`src/rtl/axi4_lite_gpio_slave_pkg.sv`:
```
// Register map, response codes and FSM state types shared by the
// axi4_lite_gpio_slave RTL (package axi4_lite_addr_map_package).
package axi4_lite_addr_map_package;

  // Register indices decoded from address bits [4:2].
  localparam logic [2:0] REG_DATA_OUT   = 3'd0;
  localparam logic [2:0] REG_DIR        = 3'd1;
  localparam logic [2:0] REG_DATA_IN    = 3'd2;
  localparam logic [2:0] REG_IRQ_STATUS = 3'd3;
  localparam logic [2:0] REG_IRQ_MASK   = 3'd4;

  localparam logic [1:0] RESP_OKAY   = 2'b00;
  localparam logic [1:0] RESP_SLVERR = 2'b10;

  typedef enum logic { W_IDLE = 1'b0, W_RESP = 1'b1 } w_state_e;
  typedef enum logic { R_IDLE = 1'b0, R_DATA = 1'b1 } r_state_e;

  // True when an index selects an implemented register.
  function automatic logic reg_mapped(input logic [2:0] idx, input logic irq_en);
    return (idx == REG_DATA_OUT) || (idx == REG_DIR) || (idx == REG_DATA_IN) ||
           (irq_en && ((idx == REG_IRQ_STATUS) || (idx == REG_IRQ_MASK)));
  endfunction

  // Expand a 4-bit byte strobe into a 32-bit bit-enable mask.
  function automatic logic [31:0] strb_to_mask(input logic [3:0] strb);
    logic [31:0] mask;
    for (int i = 0; i < 4; i++) mask[8*i +: 8] = {8{strb[i]}};
    return mask;
  endfunction

endpackage

```
`src/rtl/axi4_lite_gpio_slave_sync.sv`:
```
// gpio_input_sync: two-flop synchronizer for asynchronous GPIO pins plus a
// rising-edge detector on the synchronized value. The edge detector exists
// only when AXI4_LITE_GPIO_IRQ_EN is defined; otherwise rise is tied to 0.
module gpio_input_sync #(
  parameter int GPIO_WIDTH = 8
) (
  input  logic                  clk,
  input  logic                  rst,
  input  logic [GPIO_WIDTH-1:0] gpio_in,
  output logic [GPIO_WIDTH-1:0] gpio_sync,
  output logic [GPIO_WIDTH-1:0] rise
);

  logic [GPIO_WIDTH-1:0] meta;

  // Two-stage synchronizer; the second stage is the architectural DATA_IN value.
  always_ff @(posedge clk) begin
    if (rst) begin
      meta      <= '0;
      gpio_sync <= '0;
    end else begin
      meta      <= gpio_in;
      gpio_sync <= meta;
    end
  end

`ifdef AXI4_LITE_GPIO_IRQ_EN
  logic [GPIO_WIDTH-1:0] sync_prev;

  // Delayed copy of the synchronized value for 0->1 detection.
  always_ff @(posedge clk) begin
    if (rst) sync_prev <= '0;
    else     sync_prev <= gpio_sync;
  end

  assign rise = gpio_sync & ~sync_prev;
`else
  assign rise = '0;
`endif

endmodule

```
`src/rtl/axi4_lite_gpio_slave.sv`:
```
// axi4_lite_gpio_slave: AXI4-Lite register slave for a GPIO block with
// DATA_OUT, DIR, DATA_IN and (optionally) IRQ_STATUS / IRQ_MASK registers.
// Define AXI4_LITE_GPIO_IRQ_EN to build the edge interrupt logic; without it
// indices 3 and 4 answer SLVERR and irq is tied low.
module axi4_lite_gpio_slave
  import axi4_lite_addr_map_package::*;
#(
  parameter int ADDR_WIDTH = 32,
  parameter int DATA_WIDTH = 32,
  parameter int GPIO_WIDTH = 8
) (
  input  logic                  clk,
  input  logic                  rst,
  input  logic [ADDR_WIDTH-1:0] awaddr,
  input  logic                  awvalid,
  output logic                  awready,
  input  logic [DATA_WIDTH-1:0] wdata,
  input  logic [3:0]            wstrb,
  input  logic                  wvalid,
  output logic                  wready,
  output logic [1:0]            bresp,
  output logic                  bvalid,
  input  logic                  bready,
  input  logic [ADDR_WIDTH-1:0] araddr,
  input  logic                  arvalid,
  output logic                  arready,
  output logic [DATA_WIDTH-1:0] rdata,
  output logic [1:0]            rresp,
  output logic                  rvalid,
  input  logic                  rready,
  input  logic [GPIO_WIDTH-1:0] gpio_in,
  output logic [GPIO_WIDTH-1:0] gpio_out,
  output logic [GPIO_WIDTH-1:0] gpio_oe,
  output logic                  irq
);

`ifdef AXI4_LITE_GPIO_IRQ_EN
  localparam logic IRQ_EN = 1'b1;
`else
  localparam logic IRQ_EN = 1'b0;
`endif

  w_state_e              w_state, w_state_nxt;
  r_state_e              r_state, r_state_nxt;
  logic [GPIO_WIDTH-1:0] data_out, dir, data_in, irq_status, irq_mask, gpio_rise;
  logic                  wr_fire, rd_fire;
  logic [2:0]            wr_idx, rd_idx;
  logic [31:0]           wr_strb_mask, wr_masked, rd_word;
  logic [GPIO_WIDTH-1:0] wr_bits, wr_keep;
  logic                  unused_bits;

  // Handshakes: ready only in the idle state and never while in reset.
  assign awready = (w_state == W_IDLE) && !rst;
  assign wready  = (w_state == W_IDLE) && !rst;
  assign arready = (r_state == R_IDLE) && !rst;
  assign bvalid  = (w_state == W_RESP);
  assign rvalid  = (r_state == R_DATA);
  assign wr_fire = awready && awvalid && wvalid;
  assign rd_fire = arready && arvalid;

  assign wr_idx       = awaddr[4:2];
  assign rd_idx       = araddr[4:2];
  assign wr_strb_mask = strb_to_mask(wstrb);
  assign wr_masked    = wdata & wr_strb_mask;
  assign wr_bits      = wr_masked[GPIO_WIDTH-1:0];
  assign wr_keep      = wr_strb_mask[GPIO_WIDTH-1:0];
  // Address bits outside [4:2] and data bits above GPIO_WIDTH are don't-care.
  assign unused_bits  = ^{awaddr, araddr, wr_masked, wr_strb_mask};

  assign gpio_out = data_out;
  assign gpio_oe  = dir;

  gpio_input_sync #(
    .GPIO_WIDTH(GPIO_WIDTH)
  ) u_input_sync (
    .clk      (clk),
    .rst      (rst),
    .gpio_in  (gpio_in),
    .gpio_sync(data_in),
    .rise     (gpio_rise)
  );

  // Write FSM state register.
  always_ff @(posedge clk) begin
    // NOTE: non-blocking assignments so every flop samples pre-edge values.
    if (rst) w_state <= W_IDLE;
    else     w_state <= w_state_nxt;
  end

  // Write FSM next state: accept AW and W together, hold B until bready.
  always_comb begin
    // NOTE: default assigned first so no path infers a latch.
    w_state_nxt = w_state;
    case (w_state)
      W_IDLE:  if (wr_fire) w_state_nxt = W_RESP;
      W_RESP:  if (bready)  w_state_nxt = W_IDLE;
      default: w_state_nxt = W_IDLE;
    endcase
  end

  // Write response and read/write register updates on an accepted write.
  always_ff @(posedge clk) begin
    if (rst) begin
      bresp    <= RESP_OKAY;
      data_out <= '0;
      dir      <= '0;
    end else if (wr_fire) begin
      bresp <= reg_mapped(wr_idx, IRQ_EN) ? RESP_OKAY : RESP_SLVERR;
      if (wr_idx == REG_DATA_OUT) data_out <= (data_out & ~wr_keep) | wr_bits;
      if (wr_idx == REG_DIR)      dir      <= (dir & ~wr_keep) | wr_bits;
    end
  end

  // Read FSM state register.
  always_ff @(posedge clk) begin
    if (rst) r_state <= R_IDLE;
    else     r_state <= r_state_nxt;
  end

  // Read FSM next state: one address per response, hold R until rready.
  always_comb begin
    r_state_nxt = r_state;
    case (r_state)
      R_IDLE:  if (rd_fire) r_state_nxt = R_DATA;
      R_DATA:  if (rready)  r_state_nxt = R_IDLE;
      default: r_state_nxt = R_IDLE;
    endcase
  end

  // Read mux; bits above GPIO_WIDTH and unmapped indices read as zero.
  always_comb begin
    rd_word = '0;
    case (rd_idx)
      REG_DATA_OUT:   rd_word[GPIO_WIDTH-1:0] = data_out;
      REG_DIR:        rd_word[GPIO_WIDTH-1:0] = dir;
      REG_DATA_IN:    rd_word[GPIO_WIDTH-1:0] = data_in;
      REG_IRQ_STATUS: rd_word[GPIO_WIDTH-1:0] = irq_status;
      REG_IRQ_MASK:   rd_word[GPIO_WIDTH-1:0] = irq_mask;
      default:        rd_word = '0;
    endcase
    if (!reg_mapped(rd_idx, IRQ_EN)) rd_word = '0;
  end

  // Read data capture; sampling pre-edge state gives the pre-write value
  // when a read and a write to the same register are accepted together.
  always_ff @(posedge clk) begin
    if (rst) begin
      rdata <= '0;
      rresp <= RESP_OKAY;
    end else if (rd_fire) begin
      rdata <= rd_word;
      rresp <= reg_mapped(rd_idx, IRQ_EN) ? RESP_OKAY : RESP_SLVERR;
    end
  end

`ifdef AXI4_LITE_GPIO_IRQ_EN
  logic [GPIO_WIDTH-1:0] irq_clear;

  assign irq_clear = (wr_fire && (wr_idx == REG_IRQ_STATUS)) ? wr_bits : '0;

  // Interrupt status (W1C, new edge wins over clear), mask, registered irq.
  always_ff @(posedge clk) begin
    if (rst) begin
      irq_status <= '0;
      irq_mask   <= '0;
      irq        <= 1'b0;
    end else begin
      irq_status <= (irq_status & ~irq_clear) | gpio_rise;
      if (wr_fire && (wr_idx == REG_IRQ_MASK)) irq_mask <= (irq_mask & ~wr_keep) | wr_bits;
      irq <= |(irq_status & irq_mask);
    end
  end
`else
  logic [GPIO_WIDTH-1:0] unused_rise;

  assign unused_rise = gpio_rise;
  assign irq_status  = '0;
  assign irq_mask    = '0;
  assign irq         = 1'b0;
`endif

endmodule

```
`config.mk`:
```
export PLATFORM = ihp-sg13g2
export DESIGN_NAME = axi4_lite_gpio_slave
export DESIGN_NICKNAME = d
export VERILOG_FILES = /design/src/rtl/axi4_lite_gpio_slave_pkg.sv /design/src/rtl/axi4_lite_gpio_slave_sync.sv /design/src/rtl/axi4_lite_gpio_slave.sv
export SDC_FILE = /design/constraint.sdc
export NUM_CORES = 1
export LEC_CHECK = 0
export ABC_AREA = 0
export BUFFER_PORTS_ARGS = -buffer_cell sg13g2_buf_2
export CAP_MARGIN = 20
export CELL_PAD_IN_SITES_DETAIL_PLACEMENT = 1
export CELL_PAD_IN_SITES_GLOBAL_PLACEMENT = 1
export CORE_MARGIN = 25
export CORE_UTILIZATION = 33
export CTS_CLUSTER_DIAMETER = 30
export DETAILED_ROUTE_END_ITERATION = 8
export HOLD_SLACK_MARGIN = 0.03
export PLACE_DENSITY_LB_ADDON = 0.12
export SLEW_MARGIN = 30
export SYNTH_ARGS = -nofsm -noshare
export SYNTH_HDL_FRONTEND = slang
export SYNTH_SLANG_ARGS = --single-unit
```
`constraint.sdc`:
```
create_clock -name clk -period 2.4 [get_ports clk]
set_input_delay 0.48 -clock clk [delete_from_list [all_inputs] [get_ports clk]]
set_output_delay 0.48 -clock clk [all_outputs]
set_load 0.02 [all_outputs]
```
### Word level (Yosys, flattened, before mapping)

Cells that the tools add are included.

* register bits: 70
* bits of input ports: 115
* output and inout bits: 58
* word-level logic and storage cells: 45

* equal/unequal tests: 4
* multiplexer cells: 10
* bitwise logic cells: 8
* reduce and logical (&&, ||, !) cells: 14

Operators with widths (number)
* bitwise AND 8 bit: 3
* one-hot mux 8 bit (3 select lines): 1
* bitwise OR 8 bit: 2
* two-way mux 8 bit: 1
* NOT 8 bit: 1
* equality test 3 x 1 -> 1 bit, second input constant: 2
* equality test 3 x 2 -> 1 bit, second input constant: 2
* logical NOT 3 bit: 2
* logical AND 1 bit: 5
* logical OR 1 bit: 4
* two-way mux 1 bit: 4
* two-way mux 2 bit: 2
* one-hot mux 1 bit (2 select lines): 2
* AND reduction 2 bit: 2
* NOT 1 bit: 2
* logical NOT 1 bit: 1

### Longest topological paths before layout

Gate-level depths: netlist of the first run.

* depth after elaboration: 6
* gate-level depth with buffers: 5
* depth with buffers taken out: 4

### Modules after synthesis

From an unflattened synthesis of the first run, not the netlist that was laid out.

* cell total of the unflattened synthesis: 206
* area, all modules: 3891.6 µm²

By module, submodules not included
* axi4_lite_gpio_slave: instances 1, cells each 163, area an instance 2808.4 µm²
* gpio_input_sync: instances 1, cells each 43, area an instance 1083.2 µm²

### Worst setup path after synthesis of the first run

No wires, ideal clock.

* path kind: in2reg
* start point: input port rst
* end point: register data_out[0], in the netlist gpio_out[0]
* setup time: 122 ps
* data arrival time: 1385 ps
* required time: 2278 ps
* path slack: 893 ps
* cell stages on the path: 4
* buffers on the path: 0
* cells stage by stage: nor2_2 nand3_1 nor4_2 mux2_1

* word-level cells in the longest chain between the ends: 5

Ends and longest elaborated chain
* start: declaration: line axi4_lite_gpio_slave.sv:13 `input logic rst,`
* logical NOT 1 bit: line axi4_lite_gpio_slave.sv:53 `assign awready = (w_state == W_IDLE) && !rst;`
* logical AND 1 bit: line axi4_lite_gpio_slave.sv:53
* logical AND 1 bit (2 in a row): line axi4_lite_gpio_slave.sv:58 `assign wr_fire = awready && awvalid && wvalid;`
* AND reduction 2 bit (no line)
* end signal: assignment: line axi4_lite_gpio_slave.sv:109 `if (wr_idx == REG_DATA_OUT) data_out <= (data_out & ~wr_keep) | wr_bits;`
* end: declaration: line axi4_lite_gpio_slave.sv:45 `logic [GPIO_WIDTH-1:0] data_out, dir, data_in, irq_status, irq_mask, gpio_rise;`

Parallel ways exist; a longest one is shown, timed or not.
A chain may end at the register's enable or synchronous reset.

### Worst setup path after layout of the first run

* start point: input port rst
* end point: output port arready

* word-level cells in the longest chain between the ends: 2

Ends and longest elaborated chain
* logical NOT 1 bit: line axi4_lite_gpio_slave.sv:55 `assign arready = (r_state == R_IDLE) && !rst;`
* logical AND 1 bit: line axi4_lite_gpio_slave.sv:55
* end: declaration: line axi4_lite_gpio_slave.sv:26 `output logic arready,`

Every way passes these cells.

==> flow_metrics.env, run 1 <==
export IMPL_yosysSeqAreaShare=0.585
export IMPL_syn2layout_area_growth_pct=27.4
export IMPL_ctsHoldBuffers=0
export IMPL_clkLatencyLatePin_ps=230
export IMPL_grtUsageTotal=0.0464
export IMPL_clockBufferDepth=2
export IMPL_drive_gt1_frac=0.229
export IMPL_clkSinkCount=44
export IMPL_hold_path_class="reg2reg"
export IMPL_root_buffer="buf_4"
export IMPL_worstPathArrival_ps=1070
export IMPL_status="finished, final reports clean"
export IMPL_antenna_left=0
export IMPL_synth_compound_area_frac=0.0457
export IMPL_globalplace_congestion=0.512
export IMPL_drtIter0Drc=68
export IMPL_yosys_area_share_simple=0.173
export IMPL_max_freq_ghz=0.646
export IMPL_combPwrFrac=0.069
export IMPL_switchingPower_w=0.000231
export IMPL_die_w_um=156
export IMPL_internal_power_w=0.00119
export IMPL_end_kind="output port"
export IMPL_peakVddDrop_mv=2.15
export IMPL_synth_comb_area_leader="simple AND/OR/NAND/NOR gates"
export IMPL_worstMarginPinSlew_ps=468
export IMPL_finalHoldViolCount=0
export IMPL_timing_final_ws_setup_ps=853
export IMPL_grt_max_degree=9
export IMPL_antenna_found_initial=0
export IMPL_cp_max_fo=8
export IMPL_powerDensity_nw_per_um2=302
export IMPL_rows=27
export IMPL_nets=423
export IMPL_post_route_min_period_ps=1550
export IMPL_synthDistinctLibCells=21
export IMPL_syn_avg_cell_area_um2=19.0
export IMPL_dp_cells=297
export IMPL_p_clk_frac=0.217
export IMPL_cts_made_buffers=9
export IMPL_io_pins=173
export IMPL_critPathKind="in2out"
export IMPL_synthMuxAreaShare=0.118
export IMPL_tapCellCount=0
export IMPL_num_vias=1358
export IMPL_netlist_area_um2=3680
export IMPL_io_buffers=60
export IMPL_dp_slack_ps=810
export IMPL_syn_inst=194
export IMPL_wl_um=8020
export IMPL_reg2reg_slack_ps=1180
export IMPL_yosys_area_top_type="dfrbpq_1"
export IMPL_hold_slack_ps=261
export IMPL_n_fill_cell=750
export IMPL_slew_headroom=0.813
export IMPL_coreArea_um2=10700
export IMPL_die_area_um2=24200
export IMPL_leakage_nw=372
export IMPL_drv_fanout=0
export IMPL_vias_per_cell=4.38
export IMPL_synthTopCellsByArea="dfrbpq_1 59%, mux2_1 12%, nor2b_1 9.4%"
export IMPL_sequentialPowerShare=0.713
export IMPL_ys_seq_elements=44
export IMPL_synth_xor_area_frac=0
export IMPL_synth_top_area_frac=0.585
export IMPL_switching_share=0.163
export IMPL_startpoint_type="primary input"
export IMPL_initial_core_util=0.343
export IMPL_dr_pass1_iters=4
export IMPL_dieHeight_um=156
export IMPL_path_clk_slew_ps=40
export IMPL_setup_viol=0
export IMPL_cts_repair_resized=0
export IMPL_finalPower_w=0.00142
export IMPL_setup_tns_ps=0
export IMPL_final_max_slew_viol_count=0
export IMPL_stdcell_count=310
export IMPL_maxCapViolCount=0
export IMPL_grt_pass1_vias=1520
export IMPL_wl_per_cell_um=25.9
export IMPL_grt_pass1_wl_um=11600
export IMPL_finClkSkew_ps=5.82
export IMPL_cts_tree="built"
export IMPL_drc=0
export IMPL_antenna_cells=0
export IMPL_postCtsSetupRepairBufs=0
export IMPL_finalCritPeriodShare=0.645
export IMPL_cts_htree_levels=3
export IMPL_hpwlAfterDp_um=6570
export IMPL_yosys_warnings=1
export IMPL_grt_overflow=0
export IMPL_crit_required_ps=1920
export IMPL_rsz0062_at_grt="no"
## area by class of cell
type	count	area (µm²)	area share
inverter	2	10.9	0.00232
clock inverter	4	21.8	0.00464
timing repair buffer	70	617	0.131
sequential	44	2160	0.459
clock buffer	9	131	0.0278
multi-input combinational	110	1240	0.265
tie	71	515	0.110
## worst max-delay path: stages
cell	delay, ps
buf_2	60
buf_1	150
buf_1	200
nor2_1	70
buf_2	110
## registers in the layout (all words and copies together), names as in the netlist
name,flops
gpio_out,8
rvalid,1
rdata,8
bresp,1
rresp,1
u_input_sync.meta,8
gpio_oe,8
bvalid,1
u_input_sync.gpio_sync,8
## kinds of logic after synthesis
| group | Yosys count |
|---|---|
| flops | 44 |
| other cells | 2 |
| mux | 24 |
| compound gates | 17 |
| simple gates | 69 |
| buf+inv | 38 |
## cell usage in the layout (no fill, tap or decap)
cell type,Yosys,final
o21ai_1,4,4
nor2b_1,38,38
or3_1,1,1
nor4_1,2,2
tielo,1,27
buf_4,0,9
or2_1,1,1
nor4_2,1,1
a21oi_1,5,5
a22oi_1,8,8
nand3b_1,3,3
tiehi,1,44
nand3_1,1,1
inv_1,2,6
buf_1,36,10
nor2_1,4,4
nand2b_1,5,5
nor2_2,1,1
nand2_1,11,11
or4_1,1,1
dfrbpq_1,44,44
buf_2,0,60
mux2_1,24,24
## metrics by stage
step / instance area, µm² / util
after floorplan: 4180 / -
after global placement: 4540 / 0.423
after detailed placement: 4540 / 0.423
after CTS: 4690 / 0.437
after global routing: 4690 / 0.437
final: 4690 / 0.437
## routing by layer
layer   global-route usage  routed length, µm  part of all wire  up-vias
Metal1                   -                  -                 -      806
Metal2               0.127               4770              0.59      546
Metal3              0.0660               3190              0.40        6
Metal4                   0                 60            0.0075        0
Metal5                   0                  0                 0        -
## cell usage after synthesis
cell type and instances:
nor2b_1 38, nand3_1 1, nor4_2 1, nor2_1 4, inv_1 2, a22oi_1 8, nand3b_1 3, tielo 1
o21ai_1 4, buf_1 36, nand2b_1 5, tiehi 1, dfrbpq_1 44, nor4_1 2, or2_1 1, nand2_1 11
mux2_1 24, a21oi_1 5, or4_1 1, nor2_2 1, or3_1 1
## worst paths after layout
check | from | end | cells past startpoint
setup / recovery | rst | arready | 5
setup reg to reg | bvalid | gpio_out[3] | 5
hold reg to reg | u_input_sync.meta[4] | u_input_sync.gpio_sync[4] | 1
hold / removal | u_input_sync.meta[4] | u_input_sync.gpio_sync[4] | 1
## power groups by stage
| stage | combinational (W) | clock, W | sequential (W) |
|---|---|---|---|
| 3_5_place_dp | 0.0000963 | 0 | 0.00103 |
| 3_3_place_gp | 0.0000953 | 0 | 0.00102 |
| 6_report | 0.0000985 | 0.000309 | 0.00101 |
| 5_1_grt | 0.000111 | 0.000358 | 0.00101 |
| 4_1_cts | 0.0000968 | 0.000327 | 0.00101 |
| 2_1_floorplan | 0.0000672 | 0 | 0.00103 |
No activity file was read; power rests on OpenSTA's default activity.
==> run 2, diff against run 1 <==
--- a/config.mk
+++ b/config.mk
@@ -11,7 +11,7 @@
 export CELL_PAD_IN_SITES_DETAIL_PLACEMENT = 1
 export CELL_PAD_IN_SITES_GLOBAL_PLACEMENT = 1
 export CORE_MARGIN = 25
-export CORE_UTILIZATION = 33
+export CORE_UTILIZATION = 28
 export CTS_CLUSTER_DIAMETER = 30
 export DETAILED_ROUTE_END_ITERATION = 8
 export HOLD_SLACK_MARGIN = 0.03
==> constraint.sdc (replaced) <==
create_clock -name clk -period 1.4 [get_ports clk]
set_input_delay 0.28 -clock clk [delete_from_list [all_inputs] [get_ports clk]]
set_output_delay 0.28 -clock clk [all_outputs]
set_load 0.02 [all_outputs]
==> run 2 against run 1 <==
Critical path depth unchanged; utilization shrank 5.9 points; hold slack lost 67 ps; highest routed layer unchanged; clock skew fell by 1.5 ps; critical endpoint is now gpio_oe[1]; die area rose by 12%.
==> flow_metrics.env, run 2 (synthesis results as in run 1) <==
export IMPL_regArea_um2=2160
export IMPL_r2r_cells=5
export IMPL_slew_headroom=0.916
export IMPL_clockBufferDepth=2
export IMPL_cp_slowest_cell="or4_1"
export IMPL_postPlaceCellArea_um2=4590
export IMPL_io_pins=173
export IMPL_wl_um=8370
export IMPL_tapCellCount=0
export IMPL_grt_max_degree=9
export IMPL_clkLatencyLatePin_ps=230
export IMPL_vias_per_cell=4.43
export IMPL_cp_max_fo=8
export IMPL_dr_pass1_iters=4
export IMPL_internal_power_w=0.00204
export IMPL_leakage_nw=479
export IMPL_critPathKind="reg2reg"
export IMPL_clkSinkCount=44
export IMPL_crit_required_ps=1510
export IMPL_setup_tns_ps=0
export IMPL_max_stage_delay_ps=230
export IMPL_n_fill_cell=901
export IMPL_nets=429
export IMPL_wl_per_cell_um=26.5
export IMPL_sequentialPowerShare=0.714
export IMPL_wl_metal4_um=23
export IMPL_hpwlAfterDp_um=6940
export IMPL_finalHoldViolCount=0
export IMPL_worstHoldPathCells=2
export IMPL_rows=29
export IMPL_worstMarginPinSlew_ps=210
export IMPL_powerDensity_nw_per_um2=513
export IMPL_finClkSkew_ps=4.35
export IMPL_grt_pass1_wl_um=11800
export IMPL_finalInstanceArea_um2=4740
export IMPL_antenna_cells=0
export IMPL_status="finished, final reports clean"
export IMPL_syn2layout_area_growth_pct=28.7
export IMPL_metal3_length_um=3240
export IMPL_path_clk_slew_ps=50
export IMPL_drive_gt1_frac=0.234
export IMPL_globalplace_congestion=0.496
export IMPL_multiInputGateArea_um2=1240
export IMPL_io_buffers=60
export IMPL_end_kind="flip-flop"
export IMPL_coreArea_um2=12500
export IMPL_path_cells="nor2_2 > nand3_1 > or4_1 > buf_2 > mux2_1"
export IMPL_switchingPower_w=0.000394
export IMPL_startpoint_type="flip-flop"
export IMPL_peakVddDrop_mv=6.78
export IMPL_die_area_um2=27100
export IMPL_switching_share=0.162
export IMPL_grtUsageTotal=0.0421
export IMPL_max_freq_ghz=0.893
export IMPL_setup_viol=0
export IMPL_maxCapViolCount=0
export IMPL_worstPathArrival_ps=1230
export IMPL_grt_pass1_vias=1523
export IMPL_grt_overflow=0
export IMPL_fin_util=0.379
export IMPL_combPwrFrac=0.071
export IMPL_antenna_found_initial=0
export IMPL_cts_made_buffers=9
export IMPL_ctsHoldBuffers=0
export IMPL_initial_core_util=0.294
export IMPL_antenna_left=0
export IMPL_p_clk_frac=0.216
export IMPL_root_buffer="buf_4"
export IMPL_rsz0062_at_grt="no"
export IMPL_final_max_slew_viol_count=0
export IMPL_post_route_min_period_ps=1120
export IMPL_drtIter0Drc=55
export IMPL_cts_htree_levels=3
export IMPL_die_w_um=165
export IMPL_drv_fanout=0
export IMPL_hold_path_class="in2reg"
export IMPL_wl_metal2_um=5110
export IMPL_cts_repair_resized=0
export IMPL_final_common_cell="buf_2"
export IMPL_num_vias=1399
export IMPL_drc=0
export IMPL_postCtsSetupRepairBufs=0
export IMPL_mostFrequentLayoutCells="63 x buf_2, 44 x dfrbpq_1, 44 x tiehi"
export IMPL_cts_tree="built"
export IMPL_finalCritPeriodShare=0.800
export IMPL_dieHeight_um=165
## run 2: cell count changes in the layout (fill, tap and decap cells not counted)
| cell | change |
|---|---|
| buf_2 | +3 |
| buf_1 | +3 |
## run 2: final cells by class
| type | count | area share |
|---|---|---|
| inverters | 2 | 0.00230 |
| clock inverters | 4 | 0.00459 |
| multi-input cells | 110 | 0.262 |
| flip-flops and latches | 44 | 0.455 |
| repair buffers | 76 | 0.140 |
| tie cells | 71 | 0.109 |
| clock buffers | 9 | 0.0276 |
## run 2: power by group through the flow
| stage | clock (W) | combinational [W] | sequential [W] |
|---|---|---|---|
| 2_1_floorplan | 0 | 0.000115 | 0.00176 |
| 3_3_place_gp | 0 | 0.000166 | 0.00176 |
| 3_5_place_dp | 0 | 0.000168 | 0.00176 |
| 4_1_cts | 0.000557 | 0.000169 | 0.00173 |
| 5_1_grt | 0.000603 | 0.000192 | 0.00173 |
| 6_report | 0.000525 | 0.000172 | 0.00174 |
## run 2: path summary, 6_finish.rpt
kind | start | slack [ps] | endpoint
worst max-delay path | bvalid | 280 | gpio_oe[1]
worst min-delay path | bready | 190 | bvalid
worst max register to register | bvalid | 280 | gpio_oe[1]
worst min register to register | u_input_sync.meta[1] | 260 | u_input_sync.gpio_sync[1]
## run 2: critical path: cells and delay by family (launching register included)
family        cells  cell delay (ps)
simple gates      3              470
mux               1              170
buf+inv           1              170
flops             1              200
## run 2: stage by stage
step	hold WS, ps	setup WS (ps)	instances	power (W)
2_1_floorplan	246	93.0	263	0.00188
3_3_place_gp	248	109	303	0.00192
3_5_place_dp	251	70.7	303	0.00193
4_1_cts	176	251	316	0.00246
5_1_grt	172	184	316	0.00253
6_report	194	280	316	0.00243
## run 2: routing by layer
layer / GRT usage / part of all wire
Metal2: 0.113 / 0.61
Metal3: 0.0614 / 0.39
Metal4: 0 / 0.0027
Metal5: 0 / 0
==> run 3, diff against run 2 <==
--- a/config.mk
+++ b/config.mk
@@ -5,13 +5,13 @@
 export SDC_FILE = /design/constraint.sdc
 export NUM_CORES = 1
 export LEC_CHECK = 0
-export ABC_AREA = 0
+export ABC_AREA = 1
 export BUFFER_PORTS_ARGS = -buffer_cell sg13g2_buf_2
 export CAP_MARGIN = 20
 export CELL_PAD_IN_SITES_DETAIL_PLACEMENT = 1
 export CELL_PAD_IN_SITES_GLOBAL_PLACEMENT = 1
 export CORE_MARGIN = 25
-export CORE_UTILIZATION = 28
+export CORE_UTILIZATION = 31
 export CTS_CLUSTER_DIAMETER = 30
 export DETAILED_ROUTE_END_ITERATION = 8
 export HOLD_SLACK_MARGIN = 0.03
==> constraint.sdc (replaced) <==
create_clock -name clk -period 1.2 [get_ports clk]
set_input_delay 0.24 -clock clk [delete_from_list [all_inputs] [get_ports clk]]
set_output_delay 0.24 -clock clk [all_outputs]
set_load 0.02 [all_outputs]
==> run 3 against run 2 <==
Global-route usage up 0.39 points; clock-buffer cell count unchanged; clock power up 18%; highest routed layer is now Metal3.
==> flow_metrics.env, run 3 <==
export IMPL_peakVddDrop_mv=7.99
export IMPL_startpoint_type="flip-flop"
export IMPL_wl_um=8870
export IMPL_cts_repair_resized=0
export IMPL_hold_path_class="in2reg"
export IMPL_num_vias=1676
export IMPL_regArea_um2=2160
export IMPL_cts_made_buffers=9
export IMPL_setup_viol=0
export IMPL_grt_pass1_vias=1944
export IMPL_initial_core_util=0.325
export IMPL_slew_headroom=0.927
export IMPL_cp_max_fo=6
export IMPL_coreArea_um2=12400
export IMPL_cp_slowest_cell="dfrbpq_1"
export IMPL_drv_fanout=0
export IMPL_powerDensity_nw_per_um2=597
export IMPL_end_kind="flip-flop"
export IMPL_dp_cells=363
export IMPL_netlist_area_um2=4030
export IMPL_antenna_cells=0
export IMPL_fin_util=0.399
export IMPL_nets=489
export IMPL_sequentialPowerShare=0.698
export IMPL_mostFrequentLayoutCells="61 x buf_2, 44 x dfrbpq_1, 44 x tiehi"
export IMPL_globalplace_congestion=0.515
export IMPL_path_clk_slew_ps=50
export IMPL_synthTopCellsByCount="44 x dfrbpq_1, 37 x nor2b_1, 31 x buf_1, 27 x nand2_1, 26 x a21oi_1"
export IMPL_grtUsageTotal=0.0461
export IMPL_ctsHoldBuffers=0
export IMPL_grt_max_degree=9
export IMPL_synthTopCellsByArea="dfrbpq_1 53%, nor2b_1 8.3%, a21oi_1 5.9%"
export IMPL_ys_seq_elements=44
export IMPL_combPwrFrac=0.093
export IMPL_hpwlAfterDp_um=7460
export IMPL_grt_pass1_wl_um=13200
export IMPL_internal_power_w=0.00243
export IMPL_yosys_area_top_type="dfrbpq_1"
export IMPL_root_buffer="buf_4"
export IMPL_crit_required_ps=1320
export IMPL_max_freq_ghz=1.01
export IMPL_finalHoldViolCount=0
export IMPL_die_w_um=164
export IMPL_final_max_slew_viol_count=0
export IMPL_n_fill_cell=922
export IMPL_syn_avg_cell_area_um2=15.9
export IMPL_finalCritPeriodShare=0.821
export IMPL_tapCellCount=0
export IMPL_cts_tree="built"
export IMPL_post_route_min_period_ps=985
export IMPL_rsz0062_at_grt="no"
export IMPL_maxCapViolCount=0
export IMPL_postCtsSetupRepairBufs=0
export IMPL_switchingPower_w=0.000526
export IMPL_io_buffers=60
export IMPL_synthDistinctLibCells=25
export IMPL_dr_pass1_iters=4
export IMPL_worstMarginPinSlew_ps=184
export IMPL_dieHeight_um=164
export IMPL_worstPathArrival_ps=1100
export IMPL_finClkSkew_ps=5.85
export IMPL_syn_inst=254
export IMPL_synth_top_area_frac=0.535
export IMPL_final_common_cell="buf_2"
export IMPL_stdcell_count=376
export IMPL_drtIter0Drc=67
export IMPL_cts_htree_levels=3
export IMPL_wl_per_cell_um=23.6
export IMPL_setup_tns_ps=0
export IMPL_syn2layout_area_growth_pct=23.0
export IMPL_status="finished, final reports clean"
export IMPL_clkSinkCount=44
export IMPL_multiInputGateArea_um2=1320
export IMPL_io_pins=173
export IMPL_clkLatencyLatePin_ps=230
export IMPL_max_stage_delay_ps=190
export IMPL_critPathMostFrequentCell="buf_1"
export IMPL_grt_overflow=0
export IMPL_die_area_um2=26900
export IMPL_drc=0
export IMPL_vias_per_cell=4.46
export IMPL_yosysSeqAreaShare=0.535
export IMPL_drive_gt1_frac=0.207
export IMPL_yosys_warnings=1
export IMPL_leakage_nw=449
export IMPL_antenna_left=0
export IMPL_p_clk_frac=0.209
export IMPL_antenna_found_initial=0
export IMPL_rows=29
export IMPL_clockBufferDepth=2
export IMPL_synth_most_common_cell="dfrbpq_1"
export IMPL_critPathKind="reg2reg"
export IMPL_path_cells="inv_1 > nand2_2 > nor2_2 > buf_1 > buf_1 > nand4_1 > nand2_1 > nor2b_1"
export IMPL_switching_share=0.178
export IMPL_synth_ff_type="dfrbpq_1"
-- run 3: power groups by stage --
stage                     clock [W]  sequential [W]  combinational (W)
final                      0.000618         0.00207           0.000275
after global routing       0.000701         0.00207           0.000314
after CTS                  0.000647         0.00207           0.000275
after detailed placement          0         0.00209           0.000274
after global placement            0         0.00209           0.000272
after floorplan                   0         0.00211           0.000184
-- run 3: worst paths after layout --
kind | startpoint | to | slack, ps | depth (start not counted)
worst min-delay path | rready | rvalid | 140 | 2
worst max-delay path | bvalid | gpio_oe[3] | 210 | 8
worst min register to register | u_input_sync.meta[7] | u_input_sync.gpio_sync[7] | 260 | 1
worst max register to register | bvalid | gpio_oe[3] | 210 | 8
-- run 3: area by class of cell --
class / instances / area share
Clock buffer: 9 / 0.0263
Inverter: 22 / 0.0271
Tie cell: 71 / 0.104
Sequential cell: 44 / 0.435
Clock inverter: 4 / 0.00439
Multi-Input combinational cell: 147 / 0.266
Timing Repair Buffer: 79 / 0.138
-- run 3: stage by stage --
step                      cell area, µm²  worst slack [ps]  hold slack, ps  total power [W]
after global routing                4960              92.3             129          0.00308
after global placement              4810              83.7             249          0.00236
after detailed placement            4810              74.1             250          0.00237
final                               4960               215             144          0.00296
after CTS                           4960               194             132          0.00299
after floorplan                     4530               255             245          0.00229
-- run 3: worst max-delay path: cells and delay by family, from the launching register on --
kind / cells / cell delay (ps)
buf+inv: 3 / 330
simple gates: 5 / 360
flops: 1 / 190
-- run 3: kinds of logic (layout without fill, tap and decap cells) --
kind of cell | count (synthesis) | count (layout) | synth area share
other | 2 | 71 | 0.00360
AOI/OAI and AO/OA | 35 | 35 | 0.0788
buffers and inverters | 61 | 114 | 0.135
and+or+nand+nor | 112 | 112 | 0.248
DFF | 44 | 44 | 0.535
-- run 3: per-layer routing --
layer   part of all wire  wire length (µm)  vias up  global-route usage
Metal3              0.45              4030        0              0.0771
Metal2              0.55              4840      680               0.111
Metal5                 0                 0        -                   0
Metal1                 -                 -      996                   -
Metal4                 0                 0        0                   0
